===== src/rtl/counter_pkg.sv =====
// counter_pkg
// Shared definitions for the counter_uni_n codebase slice.
//   cnt_state_t        : two-state counter FSM encoding (CNT_RUN / CNT_HALT)
//   CNT_DEFAULT_WIDTH  : default counter width in bits
package counter_pkg;

  localparam int CNT_DEFAULT_WIDTH = 8;

  typedef enum logic {
    CNT_RUN  = 1'b0,
    CNT_HALT = 1'b1
  } cnt_state_t;

endpackage : counter_pkg


===== src/rtl/counter_nextval.sv =====
// counter_nextval
// Purely combinational next-value arithmetic for counter_uni_n: the bound
// compare, the wrap/stop step value and the preload clamp.
// Ports:
//   i_count     : current registered count
//   i_limit     : inclusive upper bound (range 0..i_limit)
//   i_preld     : raw preload value
//   i_updown    : 1 = count up, 0 = count down
//   i_wrapstop  : 1 = wrap at a bound, 0 = stop (hold) at a bound
//   o_count_step: value after one enabled count in RUN
//   o_boundary  : the enabled count would cross a bound
//   o_load_val  : preload clamped to i_limit
module counter_nextval
  import counter_pkg::*;
#(
  parameter int WIDTH = CNT_DEFAULT_WIDTH
) (
  input  logic [WIDTH-1:0] i_count,
  input  logic [WIDTH-1:0] i_limit,
  input  logic [WIDTH-1:0] i_preld,
  input  logic             i_updown,
  input  logic             i_wrapstop,
  output logic [WIDTH-1:0] o_count_step,
  output logic             o_boundary,
  output logic [WIDTH-1:0] o_load_val
);

  logic w_at_top;
  logic w_at_bottom;

  // ">=" rather than "==" so a count left above a lowered limit is treated
  // as already sitting on the upper bound.
  assign w_at_top    = (i_count >= i_limit);
  assign w_at_bottom = (i_count == '0);

  assign o_load_val  = (i_preld > i_limit) ? i_limit : i_preld;

  always_comb begin
    o_count_step = i_count;
    o_boundary   = 1'b0;
    if (i_updown) begin
      if (w_at_top) begin
        o_boundary = 1'b1;
        if (i_wrapstop) o_count_step = '0;
      end else begin
        // i_count < i_limit here, so +1 can never carry out of WIDTH bits
        o_count_step = i_count + 1'b1;
      end
    end else begin
      if (w_at_bottom) begin
        o_boundary = 1'b1;
        if (i_wrapstop) o_count_step = i_limit;
      end else begin
        // Decrements normally even when above a lowered limit
        o_count_step = i_count - 1'b1;
      end
    end
  end

endmodule : counter_nextval


===== src/rtl/counter_uni_n.sv =====
// counter_uni_n
// Up/down counter over 0..limit with wrap-or-stop bounds, synchronous
// clear/set/load, and a RUN/HALT FSM (stop mode parks in HALT).
// Optional build macro: CNTR_STICKY_OVF_EN -- overflow becomes sticky
// (cleared only by _areset, _clr or _load); default is a one-cycle pulse.
// Ports:
//   clk        : clock, rising edge
//   _areset    : asynchronous active-low reset
//   _clr       : sync active-low clear to 0 (highest priority)
//   _set       : sync active-low set to limit
//   _load      : sync active-low load of min(preld_val, limit)
//   preld_val  : preload value
//   limit      : inclusive upper bound
//   en         : count enable (active-high)
//   _updown    : 1 = up, 0 = down
//   _wrapstop  : 1 = wrap, 0 = stop at bound
//   dcout      : registered count
//   overflow   : boundary event flag
//   halted     : FSM is in HALT
module counter_uni_n
  import counter_pkg::*;
#(
  parameter int          WIDTH     = CNT_DEFAULT_WIDTH,
  parameter logic [31:0] RESET_VAL = 32'd0
) (
  input  logic             clk,
  input  logic             _areset,
  input  logic             _clr,
  input  logic             _set,
  input  logic             _load,
  input  logic [WIDTH-1:0] preld_val,
  input  logic [WIDTH-1:0] limit,
  input  logic             en,
  input  logic             _updown,
  input  logic             _wrapstop,
  output logic [WIDTH-1:0] dcout,
  output logic             overflow,
  output logic             halted
);

  localparam logic [WIDTH-1:0] RESET_VAL_W = RESET_VAL[WIDTH-1:0];

  cnt_state_t       r_state;
  cnt_state_t       w_state_next;
  logic [WIDTH-1:0] r_count;
  logic [WIDTH-1:0] w_count_next;
  logic             r_ovf;
  logic             w_ovf_next;
  logic             w_ovf_event;

  logic [WIDTH-1:0] w_count_step;
  logic             w_boundary;
  logic [WIDTH-1:0] w_load_val;

  counter_nextval #(
    .WIDTH (WIDTH)
  ) u_nextval (
    .i_count      (r_count),
    .i_limit      (limit),
    .i_preld      (preld_val),
    .i_updown     (_updown),
    .i_wrapstop   (_wrapstop),
    .o_count_step (w_count_step),
    .o_boundary   (w_boundary),
    .o_load_val   (w_load_val)
  );

  // State / datapath registers
  always_ff @(posedge clk or negedge _areset) begin
    if (!_areset) begin
      r_state <= CNT_RUN;
      r_count <= RESET_VAL_W;
      r_ovf   <= 1'b0;
    end else begin
      r_state <= w_state_next;
      r_count <= w_count_next;
      r_ovf   <= w_ovf_next;
    end
  end

  // Next-state and next-count logic
  always_comb begin
    w_state_next = r_state;
    w_count_next = r_count;
    w_ovf_event  = 1'b0;
    if (!_clr) begin
      w_count_next = '0;
      w_state_next = CNT_RUN;
    end else if (!_set) begin
      w_count_next = limit;
      w_state_next = CNT_RUN;
    end else if (!_load) begin
      w_count_next = w_load_val;
      w_state_next = CNT_RUN;
    end else begin
      case (r_state)
        CNT_HALT: begin
          // Exit cycle only; counting resumes on the following edge
          if (_wrapstop) w_state_next = CNT_RUN;
        end
        default: begin
          if (en) begin
            w_count_next = w_count_step;
            w_ovf_event  = w_boundary;
            if (w_boundary && !_wrapstop) w_state_next = CNT_HALT;
          end
        end
      endcase
    end
  end

`ifdef CNTR_STICKY_OVF_EN
  always_comb begin
    w_ovf_next = r_ovf | w_ovf_event;
    if (!_clr || !_load) w_ovf_next = 1'b0;
  end
`else
  always_comb begin
    w_ovf_next = w_ovf_event;
  end
`endif

  // Outputs
  always_comb begin
    dcout    = r_count;
    overflow = r_ovf;
    halted   = (r_state == CNT_HALT);
  end

endmodule : counter_uni_n


===== config.mk =====
export PLATFORM = ihp-sg13g2
export DESIGN_NAME = counter_uni_n
export DESIGN_NICKNAME = d
export VERILOG_FILES = /design/src/rtl/counter_pkg.sv /design/src/rtl/counter_nextval.sv /design/src/rtl/counter_uni_n.sv
export SDC_FILE = /design/constraint.sdc
export NUM_CORES = 1
export LEC_CHECK = 0
export BUFFER_PORTS_ARGS = -buffer_cell sg13g2_buf_2
export CAP_MARGIN = 15
export CELL_PAD_IN_SITES_DETAIL_PLACEMENT = 0
export CELL_PAD_IN_SITES_GLOBAL_PLACEMENT = 1
export CORE_AREA = 20 20 100 103
export CTS_BUF_LIST = sg13g2_buf_8
export DETAILED_ROUTE_END_ITERATION = 6
export DIE_AREA = 0 0 120 123
export GPL_TIMING_DRIVEN = 0
export PLACE_DENSITY_LB_ADDON = 0.1
export SLEW_MARGIN = 10
export SYNTH_ARGS = -nofsm -noshare
export SYNTH_HDL_FRONTEND = slang
export SYNTH_HIERARCHICAL = 1
export SYNTH_SLANG_ARGS = --single-unit

===== constraint.sdc =====
create_clock -name clk -period 5.6 [get_ports clk]
set_input_delay 1.12 -clock clk [delete_from_list [all_inputs] [get_ports clk]]
set_output_delay 1.12 -clock clk [all_outputs]
set_load 0.01 [all_outputs]

==> metrics.cfg, run 1 <==
[status]
status=finished clean

[clocking]
cts.root.buffer_cell=buf_8
cts_htree_levels=1
postCtsHoldBufs=0
insertion_delay_ns=0.13
clkSinkCount=10
path_clk_slew_ns=0.02
cts_resized=0
ctsLongestPathBuffers=2
tritoncts=built
cts_setup_buffers=0
tritoncts.num_buffers=3

[drt]
drc_errors=0
ant_nets=0
drt_pass1_iterations=4
detail_route.wl_per_cell_um=24.3
detail_route.iter0.violations=92
routed-via-count=1896
routed_via_density=6.34
route.final.wire_length_um=7270

[global_routing]
grt_util_metal3_pct=11.3
use_metal4_pct=0
global_route.usage.metal2_pct=16.5
first_global_vias=1880
global_route_wire_length_before_repair_um=11500
antenna_found_initial=0
grt_max_degree=9
gr-total-overflow=0
grt_util_all_layers_pct=6.80
gr-max-usage-layer=Metal2

[power]
leakage_nw=193
vdd_ir_drop_max_uv=687
powerDensity_mw_per_mm2=81.5

[worst_setup_path]
worst-setup-path-type=in -> reg
crit_path_end_kind=register
worstPathMaxFanout=8
critical_path_required_ns=5.60
cp-start-kind=input port
worst-endpoint-arrival_ns=2.99

[die]
starting_density_of_the_core_pct=46.4
placeableCoreArea_mm2=0.00633
placementRows=21
die_x_um=120
floorplan.die.height_um=123
num_io_pins=34
die_area_mm2=0.0148
floorplan.tapcells=0

[synthesis]
yosys.area.top_type=dfrbpq_1
syn_avg_cell_area_um2=11.9
netlist_cell_types=32
yosys_top_cell_area_share_pct=16.7
synth_cells=246
post_synth_instance_area_mm2=0.00293
yosysWarnings=4
netlist_top_cells_area=dfrbpq_1, o21ai_1, mux2_1
syn_nets=270
synth.yosys.seq_area_share_pct=16.7
postSynthRegisterBits=10

[placement]
io_buffers=32
placedInstanceArea_mm2=0.00335
final_weighted_congestion_in_routability_driven_placement=0.497
post-dp-hpwl_um=5880

[timing]
drv_slew=0
timing.final.hold_violations=0
fanout_violations=0
slew-limit-headroom_pct=87.5
achievable-frequency_mhz=334
post-route-min-period_ns=2.99
finalSetupViolations=0
worst-slew-pin-transition_ns=0.313
min_period_over_period_pct=53.5
rsz0062_at_grt=no
clock_skew_ns=0.00130
totalNegativeSetupSlack_ns=0

[final_layout]
antenna_cells=0
final_layout_size_suffix_gt1_share_pct=19.1
flow.area_growth_from_synthesis_pct=16.8
layout.filler_cells=407
num-nets-final=325
finish.instance_area_mm2=0.00342

[job]
cap_viol_max_count=0

[min_path]
hp-class=reg -> reg

final cells by class:
cell class / instances / area, um2 / area share (%)
flip-flops and latches: 10 / 490 / 14.3
multi-input cells: 209 / 2170 / 63.3
plain buffers: 12 / 192 / 5.62
clock buffers: 3 / 70.8 / 2.07
repair buffers: 50 / 421 / 12.3
inverters: 15 / 81.6 / 2.38
path summary, 6_finish.rpt:
check,from,end,slack (ns),cells past startpoint
max,limit[4],dcout[3],2.61,12
min,dcout[1],dcout[1],0.30,2
max reg2reg,dcout[1],dcout[3],3.38,13
min reg2reg,dcout[1],dcout[1],0.30,2
max in group asynchronous,_areset,overflow,4.12,2
min in group asynchronous,_areset,dcout[4],1.17,1
stage by stage:
stage          total power [mW]  utilization (%)  hold WS [ns]  instances  worst slack, ns
2_1_floorplan             0.185                -         0.300        246             2.98
3_3_place_gp              0.216             50.9         0.296        278             2.58
3_5_place_dp              0.221             53.0         0.299        296             2.50
4_1_cts                   0.278             54.1         0.307        299             2.62
5_1_grt                   0.294             54.1         0.341        299             2.45
6_report                  0.279             54.1         0.296        299             2.61
Yosys cell counts:
cell type,n
nand2b_2,1
buf_2,3
nor2_1,18
mux2_1,14
a21oi_1,22
inv_1,15
or3_1,2
nor2b_2,1
a22oi_1,6
a21o_1,2
dfrbpq_1,10
or4_1,1
nand2_2,1
nand4_1,1
nor3_1,7
a221oi_1,7
mux2_2,7
buf_1,2
nand3_1,12
xnor2_1,3
and2_1,5
buf_4,4
nand2b_1,13
nor2_2,2
nand2_1,11
or2_1,9
nor4_1,5
nor2b_1,18
o21ai_1,38
buf_8,2
buf_16,1
and3_1,3
layout by cell type, fill, tap and decap left out, types with 9 or more instances in the layout:
master | synthesis | final
nor2_1 | 18 | 18
mux2_1 | 14 | 14
nand2b_1 | 13 | 13
o21ai_1 | 38 | 38
nor2b_1 | 18 | 18
nand3_1 | 12 | 12
or2_1 | 9 | 9
inv_1 | 15 | 15
a21oi_1 | 22 | 22
buf_2 | 3 | 35
nand2_1 | 11 | 11
dfrbpq_1 | 10 | 10
buf_1 | 2 | 20
state kept, by name, summed over array words and instances, names as in the netlist:
signal / flops
dcout: 8
overflow: 1
halted: 1
power breakdown:
part	internal, mW	switching (mW)	total [mW]
logic	0.0545	0.0606	0.115
clock network	0.0394	0.0186	0.0582
registers	0.103	0.00252	0.106
total	0.197	0.0818	0.279
per-layer routing:
metal,part of all wire (%),up-vias,wire length (um)
Metal4,2.1,0,152
Metal2,51,871,3670
Metal3,47,35,3440
Metal1,-,990,-
Metal5,0,-,0
worst max-delay path, stage by stage:
cell	delay [ns]
buf_2	0.11
nand2b_2	0.14
a221oi_1	0.16
a22oi_1	0.22
a221oi_1	0.34
nor2_2	0.10
buf_1	0.20
mux2_1	0.17
o21ai_1	0.14
mux2_2	0.14
o21ai_1	0.07
o21ai_1	0.09
cell families after synthesis:
kind of cell / synth area share [%]
simple gates: 33.9
compound gates: 25.1
buf+inv: 9.34
mux: 13.4
flops: 16.7
xor+xnor: 1.49
No activity file was read; power rests on OpenSTA's default activity.
==> run 2: changes to the inputs <==
--- a/config.mk
+++ b/config.mk
@@ -5,14 +5,15 @@
 export SDC_FILE = /design/constraint.sdc
 export NUM_CORES = 1
 export LEC_CHECK = 0
+export ABC_AREA = 1
 export BUFFER_PORTS_ARGS = -buffer_cell sg13g2_buf_2
 export CAP_MARGIN = 15
 export CELL_PAD_IN_SITES_DETAIL_PLACEMENT = 0
 export CELL_PAD_IN_SITES_GLOBAL_PLACEMENT = 1
-export CORE_AREA = 20 20 100 103
+export CORE_AREA = 20 20 107 110
 export CTS_BUF_LIST = sg13g2_buf_8
 export DETAILED_ROUTE_END_ITERATION = 6
-export DIE_AREA = 0 0 120 123
+export DIE_AREA = 0 0 127 130
 export GPL_TIMING_DRIVEN = 0
 export PLACE_DENSITY_LB_ADDON = 0.1
 export SLEW_MARGIN = 10
==> constraint.sdc (replaced) <==
create_clock -name clk -period 2.6 [get_ports clk]
set_input_delay 0.52 -clock clk [delete_from_list [all_inputs] [get_ports clk]]
set_output_delay 0.52 -clock clk [all_outputs]
set_load 0.01 [all_outputs]
==> metrics.cfg, run 2 <==
[clocking]
tritoncts=built
insertion_delay_ns=0.12  ; about the same
ctsLongestPathBuffers=2  ; unchanged
cts_setup_buffers=0  ; unchanged
postCtsHoldBufs=0  ; unchanged
clkSinkCount=10  ; unchanged
cts_htree_levels=1  ; unchanged
path_clk_slew_ns=0.02  ; about the same
cts_resized=0  ; unchanged
cts.root.buffer_cell=buf_8
tritoncts.num_buffers=3  ; unchanged

[final_layout]
flip_flop_count_of_the_largest_register_after_layout=8  ; unchanged
mostFrequentLayoutCell=nand2_1
num-nets-final=349  ; +7.4%
final_layout_size_suffix_gt1_share_pct=21.4  ; +2.3 points
final_core_util_pct=42.7  ; -11 points
flow.area_growth_from_synthesis_pct=15.2
mostFrequentLayoutCells=nand2_1, nand3_1, buf_2
antenna_cells=0  ; unchanged

[drt]
drc_errors=0  ; unchanged
route.final.wire_length_um=7140  ; -1.7%
drt_pass1_iterations=4  ; unchanged
detail_route.wl_per_cell_um=22.1  ; -9.0%
detail_route.iter0.violations=65  ; -29%
detail_route.wirelength.metal2_um=3920  ; +6.8%
metal3WireLength_um=3170  ; -7.9%
ant_nets=0  ; unchanged
routed_via_density=5.75  ; -9.4%
metal4WireLength_um=50  ; -67%
routed-via-count=1856  ; -2.1%

[power]
vdd_ir_drop_max_uv=1960  ; +190%
post-layout-total-power_mw=0.568  ; +100%
power.combinational.fraction_pct=36.9  ; -4.4 points
power_frac_seq_pct=41.9  ; +4.0 points
total_switching_power_mw=0.174  ; +110%
powerDensity_mw_per_mm2=177  ; +120%
power.share.switching_pct=30.7  ; +1.4 points
clock_power_share_pct=21.2  ; +0.4 points
leakage_nw=277  ; +44%
p_int_mw=0.393  ; +99%

[die]
placementRows=23  ; +9.5%
num_io_pins=34  ; unchanged
placeableCoreArea_mm2=0.00751  ; +19%
floorplan.die.height_um=130  ; +5.7%
die_x_um=127  ; +5.8%
floorplan.tapcells=0  ; unchanged
starting_density_of_the_core_pct=37.1  ; -9.3 points
die_area_mm2=0.0165  ; +12%

[worst_setup_path]
crit_path_end_kind=register
largest_delay_share_family_worst_path=simple AND/OR/NAND/NOR gates
cp-start-kind=input port
critPathMostFrequentCell=nand2_1
worstPathMaxFanout=8  ; unchanged
cp_cell_sequence=buf_2 -> nand2_1 -> nand2_1 -> nand2_1 -> nand2_1 -> nand2_2 -> nand2_2 -> nand2_2 -> nand2_2 -> nand2_2 -> buf_1 -> nand2_2 -> buf_1 -> nand2_1 -> nand3_1 -> nand2_1 -> nand2_1 -> nand3_1 -> nand3_1 -> nand2_1
worst-endpoint-arrival_ns=1.96  ; -1.03 ns
worst-setup-path-type=in -> reg
buffers_and_inverters_on_the_worst_path=3  ; +1
critical_path_required_ns=2.60  ; -3.00 ns
crit_slowest_cell=buf_1
slowest_delay_ns=0.17  ; -0.17 ns

[synthesis]
yosys.area.top_type=nand2_1
syn_avg_cell_area_um2=9.98  ; -16%
synth_cells=279  ; +13%
netlist_top_cells_area=nand2_1, dfrbpq_1, nand3_1
syn_nets=303  ; +12%
yosys_top_cell_area_share_pct=22.9  ; +6.2 points
synth.yosys.seq_area_share_pct=17.6  ; +0.88 points
netlist_cell_types=25  ; -22%
yosysWarnings=4  ; unchanged
dominantRegCellSynth=dfrbpq_1
post_synth_instance_area_mm2=0.00279  ; -5.0%
postSynthRegisterBits=10  ; unchanged
ys_top_cells_by_count=nand2_1, nand3_1, inv_1
yosysMostFrequentCell=nand2_1

[job]
cap_viol_max_count=0  ; unchanged

[placement]
io_buffers=31  ; -3.1%
final_weighted_congestion_in_routability_driven_placement=0.507  ; +1.9%
post-dp-hpwl_um=6070  ; +3.2%

[timing]
timing.final.hold_violations=0  ; unchanged
slew-limit-headroom_pct=90.5  ; +3.0 points
rsz0062_at_grt=no
post-route-min-period_ns=1.96
min_period_over_period_pct=75.3
worst-slew-pin-transition_ns=0.238  ; -0.0753 ns
totalNegativeSetupSlack_ns=0  ; unchanged
drv_slew=0  ; unchanged
finalSetupViolations=0  ; unchanged
achievable-frequency_mhz=511
clock_skew_ns=0.000226  ; -0.00108 ns
fanout_violations=0  ; unchanged

[global_routing]
grt_max_degree=9  ; unchanged
gr-total-overflow=0  ; unchanged
first_global_vias=1897  ; +0.90%
grt_util_all_layers_pct=5.94  ; -0.85 points
global_route_wire_length_before_repair_um=11300  ; -1.9%
antenna_found_initial=0  ; unchanged

[status]
status=finished clean

[min_path]
hp-class=reg -> reg

run 2: changes by cell type in the layout (fill, tap and decap cells not counted), moves of 13 or more:
cell,delta
inv_1,+15
nand3_1,+31
nand2_2,+13
o21ai_1,-29
nand2_1,+77
mux2_1,-14
run 2: final timing paths:
check                         start  depth (start not counted)  endpoint  slack (ns)
max                        limit[1]                         20  dcout[4]        0.64
min                          halted                          2    halted        0.32
max reg2reg                dcout[4]                         18  dcout[4]        0.71
min reg2reg                  halted                          2    halted        0.32
max in group asynchronous   _areset                          2  dcout[5]        1.72
min in group asynchronous   _areset                          1    halted        0.58
run 2: kinds of logic after synthesis:
| kind of cell | count (synthesis) | share of synthesized area, % |
|---|---|---|
| flip-flops | 10 | 17.6 |
| AO/OA/AOI/OAI | 31 | 10.5 |
| XOR/XNOR | 8 | 4.17 |
| AND/OR/NAND/NOR | 186 | 56.1 |
| buffers and inverters | 44 | 11.6 |
run 2: layout make-up:
| cell class | instances | area (um2) |
|---|---|---|
| plain buffers | 6 | 94.3 |
| clock buffers | 3 | 70.8 |
| fillers | 527 | 4300 |
| inverters | 38 | 229 |
| multi-input cells | 225 | 1970 |
| flip-flops and latches | 10 | 490 |
| repair buffers | 41 | 354 |
run 2: layer usage:
layer	vias up	global-route usage [%]	share of wire, %
Metal5	-	0	0
Metal4	0	0	0.70
Metal3	14	9.68	44
Metal2	847	14.6	55
Metal1	995	-	-
run 2: per-stage QoR:
step | instance area (um2) | hold slack [ns] | setup WS, ns | cells
global route | 3210 | 0.336 | 0.513 | 323
floorplan | 2790 | 0.304 | 1.09 | 279
CTS | 3210 | 0.317 | 0.638 | 323
detailed placement | 3140 | 0.307 | 0.519 | 320
global placement | 3070 | 0.298 | 0.723 | 310
finish | 3210 | 0.321 | 0.643 | 323
run 2: power by group through the flow:
stage / Clock (mW) / Sequential (mW) / Combinational (mW)
2_1_floorplan: 0 / 0.237 / 0.140
3_3_place_gp: 0 / 0.239 / 0.203
3_5_place_dp: 0 / 0.239 / 0.208
4_1_cts: 0.123 / 0.238 / 0.210
5_1_grt: 0.128 / 0.239 / 0.233
6_report: 0.121 / 0.238 / 0.209
run 2: worst register-to-register path, stage by stage (launching register included):
cell      delay (ns)
dfrbpq_1        0.21
buf_8           0.09
buf_1           0.18
inv_1           0.06
a22oi_1         0.10
nand2_2         0.07
nand2_2         0.04
nand2_2         0.04
nand2_2         0.05
buf_1           0.17
nand2_2         0.10
buf_1           0.16
nand2_1         0.06
nand3_1         0.09
nand2_1         0.06
nand2_1         0.06
nand3_1         0.06
nand3_1         0.13
nand2_1         0.05
==> run 3: changes to the inputs <==
==> constraint.sdc (replaced) <==
create_clock -name clk -period 1.6 [get_ports clk]
set_input_delay 0.32 -clock clk [delete_from_list [all_inputs] [get_ports clk]]
set_output_delay 0.32 -clock clk [all_outputs]
set_load 0.01 [all_outputs]
==> metrics.cfg, run 3 (synthesis gave the netlist of run 2 again) <==
[die]
num_io_pins=34  ; unchanged
die_area_mm2=0.0165  ; unchanged
floorplan.tapcells=0  ; unchanged
starting_density_of_the_core_pct=37.1  ; unchanged
floorplan.die.height_um=130  ; unchanged
placementRows=23  ; unchanged
placeableCoreArea_mm2=0.00751  ; unchanged
die_x_um=127  ; unchanged

[final_layout]
antenna_cells=0  ; unchanged
finish.instance_area_mm2=0.00348  ; +8.4%
final_layout_size_suffix_gt1_share_pct=28.4  ; +7.0 points
flow.area_growth_from_synthesis_pct=25.0
mostFrequentLayoutCell=nand2_1
layout.filler_cells=521  ; -1.1%
mostFrequentLayoutCells=nand2_1, nand3_1, buf_2
flip_flop_count_of_the_largest_register_after_layout=8  ; unchanged
num-nets-final=364  ; +4.3%

[placement]
io_buffers=31  ; unchanged
placedInstanceArea_mm2=0.00314  ; unchanged
post-dp-hpwl_um=6070  ; unchanged
final_weighted_congestion_in_routability_driven_placement=0.507  ; unchanged

[clocking]
clkSinkCount=10  ; unchanged
ctsLongestPathBuffers=2  ; unchanged
postCtsHoldBufs=0  ; unchanged
tritoncts=built
path_clk_slew_ns=0.02  ; about the same
cts_htree_levels=1  ; unchanged
tritoncts.num_buffers=3  ; unchanged
cts.root.buffer_cell=buf_8
insertion_delay_ns=0.12  ; about the same

[power]
p_int_mw=0.680  ; +73%
total_switching_power_mw=0.298  ; +71%
power.share.switching_pct=30.5  ; -0.27 points
clock_power_share_pct=20.0  ; -1.2 points
powerDensity_mw_per_mm2=281  ; +59%
power.combinational.fraction_pct=40.2  ; +3.3 points
post-layout-total-power_mw=0.978  ; +72%
leakage_nw=264  ; -4.9%
power_frac_seq_pct=39.8  ; -2.1 points
vdd_ir_drop_max_uv=3780  ; +92%

[worst_setup_path]
crit_slowest_cell=nand3_1
slowest_delay_ns=0.13  ; -0.04 ns
worst-setup-path-type=in -> reg
worst-endpoint-arrival_ns=1.52  ; -0.44 ns
critical_path_required_ns=1.60  ; -1.00 ns
crit_path_end_kind=register
cp_cell_sequence=buf_4 -> nor2_2 -> nor2_1 -> nand2_1 -> nand2_1 -> nand2_2 -> nand2_2 -> nand2_2 -> nand2_2 -> nand2_2 -> buf_8 -> buf_1 -> nand3_1 -> nand3_1 -> nand2_1 -> nand2_1 -> nand3_1 -> nand3_1 -> nand2_1
worstPathMaxFanout=6  ; -2
cp-start-kind=input port

[global_routing]
first_global_vias=1893  ; -0.21%
gr-total-overflow=0  ; unchanged
global_route_wire_length_before_repair_um=11300  ; about the same
grt_util_all_layers_pct=5.94  ; unchanged
grt_max_degree=9  ; unchanged
antenna_found_initial=0  ; unchanged

[timing]
drv_slew=0  ; unchanged
clock_skew_ns=0.000264  ; +0.0000387 ns
hold-worst-slack_ns=0.311  ; -0.0104 ns
min_period_over_period_pct=94.6
finalSetupViolations=0  ; unchanged
slew-limit-headroom_pct=90.8  ; +0.25 points
achievable-frequency_mhz=661
timing.final.hold_violations=0  ; unchanged
fanout_violations=0  ; unchanged
post-route-min-period_ns=1.51
rsz0062_at_grt=yes
worst-slew-pin-transition_ns=0.232  ; -0.00617 ns

[min_path]
hp-class=reg -> reg

[drt]
detail_route.wirelength.metal2_um=3880  ; -1.2%
detail_route.iter0.violations=68  ; +4.6%
dr_top_layer=Metal4
metal4WireLength_um=213  ; +330%
metal3WireLength_um=3180  ; +0.35%
detail_route.wl_per_cell_um=21.5  ; -2.7%
routed-via-count=1915  ; +3.2%
route.final.wire_length_um=7270  ; +1.8%
drt_pass1_iterations=4  ; unchanged
drc_errors=0  ; unchanged
routed_via_density=5.67  ; -1.4%
ant_nets=0  ; unchanged

[status]
status=finished clean

[job]
cap_viol_max_count=0  ; unchanged

-- run 3: changes by cell type in the layout (fill, tap and decap cells not counted), moves of 5 or more --
cell,change
buf_1,+11
buf_8,+5
dfrbpq_1,-6
dfrbpq_2,+6
nand2_1,-10
nand2_2,+10
-- run 3: critical path: cells and delay by family --
kind	cells	cell delay [ns]
buffers and inverters	3	0.28
AND/OR/NAND/NOR	16	0.92
-- run 3: worst paths after layout --
| path | startpoint | end | slack (ns) | cells past startpoint |
|---|---|---|---|---|
| worst min-delay path | dcout[4] | dcout[4] | 0.31 | 2 |
| worst min register to register | dcout[4] | dcout[4] | 0.31 | 2 |
| max in group asynchronous | _areset | dcout[1] | 0.93 | 2 |
| worst max register to register | dcout[4] | dcout[4] | 0.10 | 17 |
| min in group asynchronous | _areset | halted | 0.38 | 1 |
| worst max-delay path | limit[2] | dcout[4] | 0.09 | 19 |
-- run 3: per-stage QoR --
stage               std cells  setup WS, ns  util, %  TNS, ns
floorplan                 279         0.295        -        0
global placement          310       -0.0771     40.8   -0.535
detailed placement        320        -0.281     41.8    -2.06
CTS                       323        0.0170     43.4        0
global route              338       -0.0165     46.3  -0.0327
finish                    338        0.0865     46.3        0
-- run 3: what timing repair did --
item                       in CTS  in global routing
pin swaps                       0                 12
gates resized for setup        15                 24
hold endpoints to repair        0                  0
setup endpoints to repair       9                  8
setup buffers                   0                 15
-- run 3: area by class of cell --
class                           instances  area, um2  share of cell area [%]
Inverter                               38        238                    6.83
Timing Repair Buffer                   56        546                    15.7
Sequential cell                        10        501                    14.4
Clock buffer                            3       70.8                    2.03
Buffer                                  6       96.2                    2.76
Multi-Input combinational cell        225       2030                    58.3
-- run 3: power groups by stage --
stage	clock, mW	sequential [mW]	combinational (mW)
floorplan	0	0.384	0.227
global placement	0	0.389	0.330
detailed placement	0	0.389	0.338
CTS	0.200	0.391	0.356
global route	0.208	0.392	0.434
finish	0.196	0.389	0.393
-- run 3: per-layer routing --
metal   vias up  GRT usage, %
Metal5        -             0
Metal4        0             0
Metal3       31          9.68
Metal2      854          14.6
Metal1     1030             -
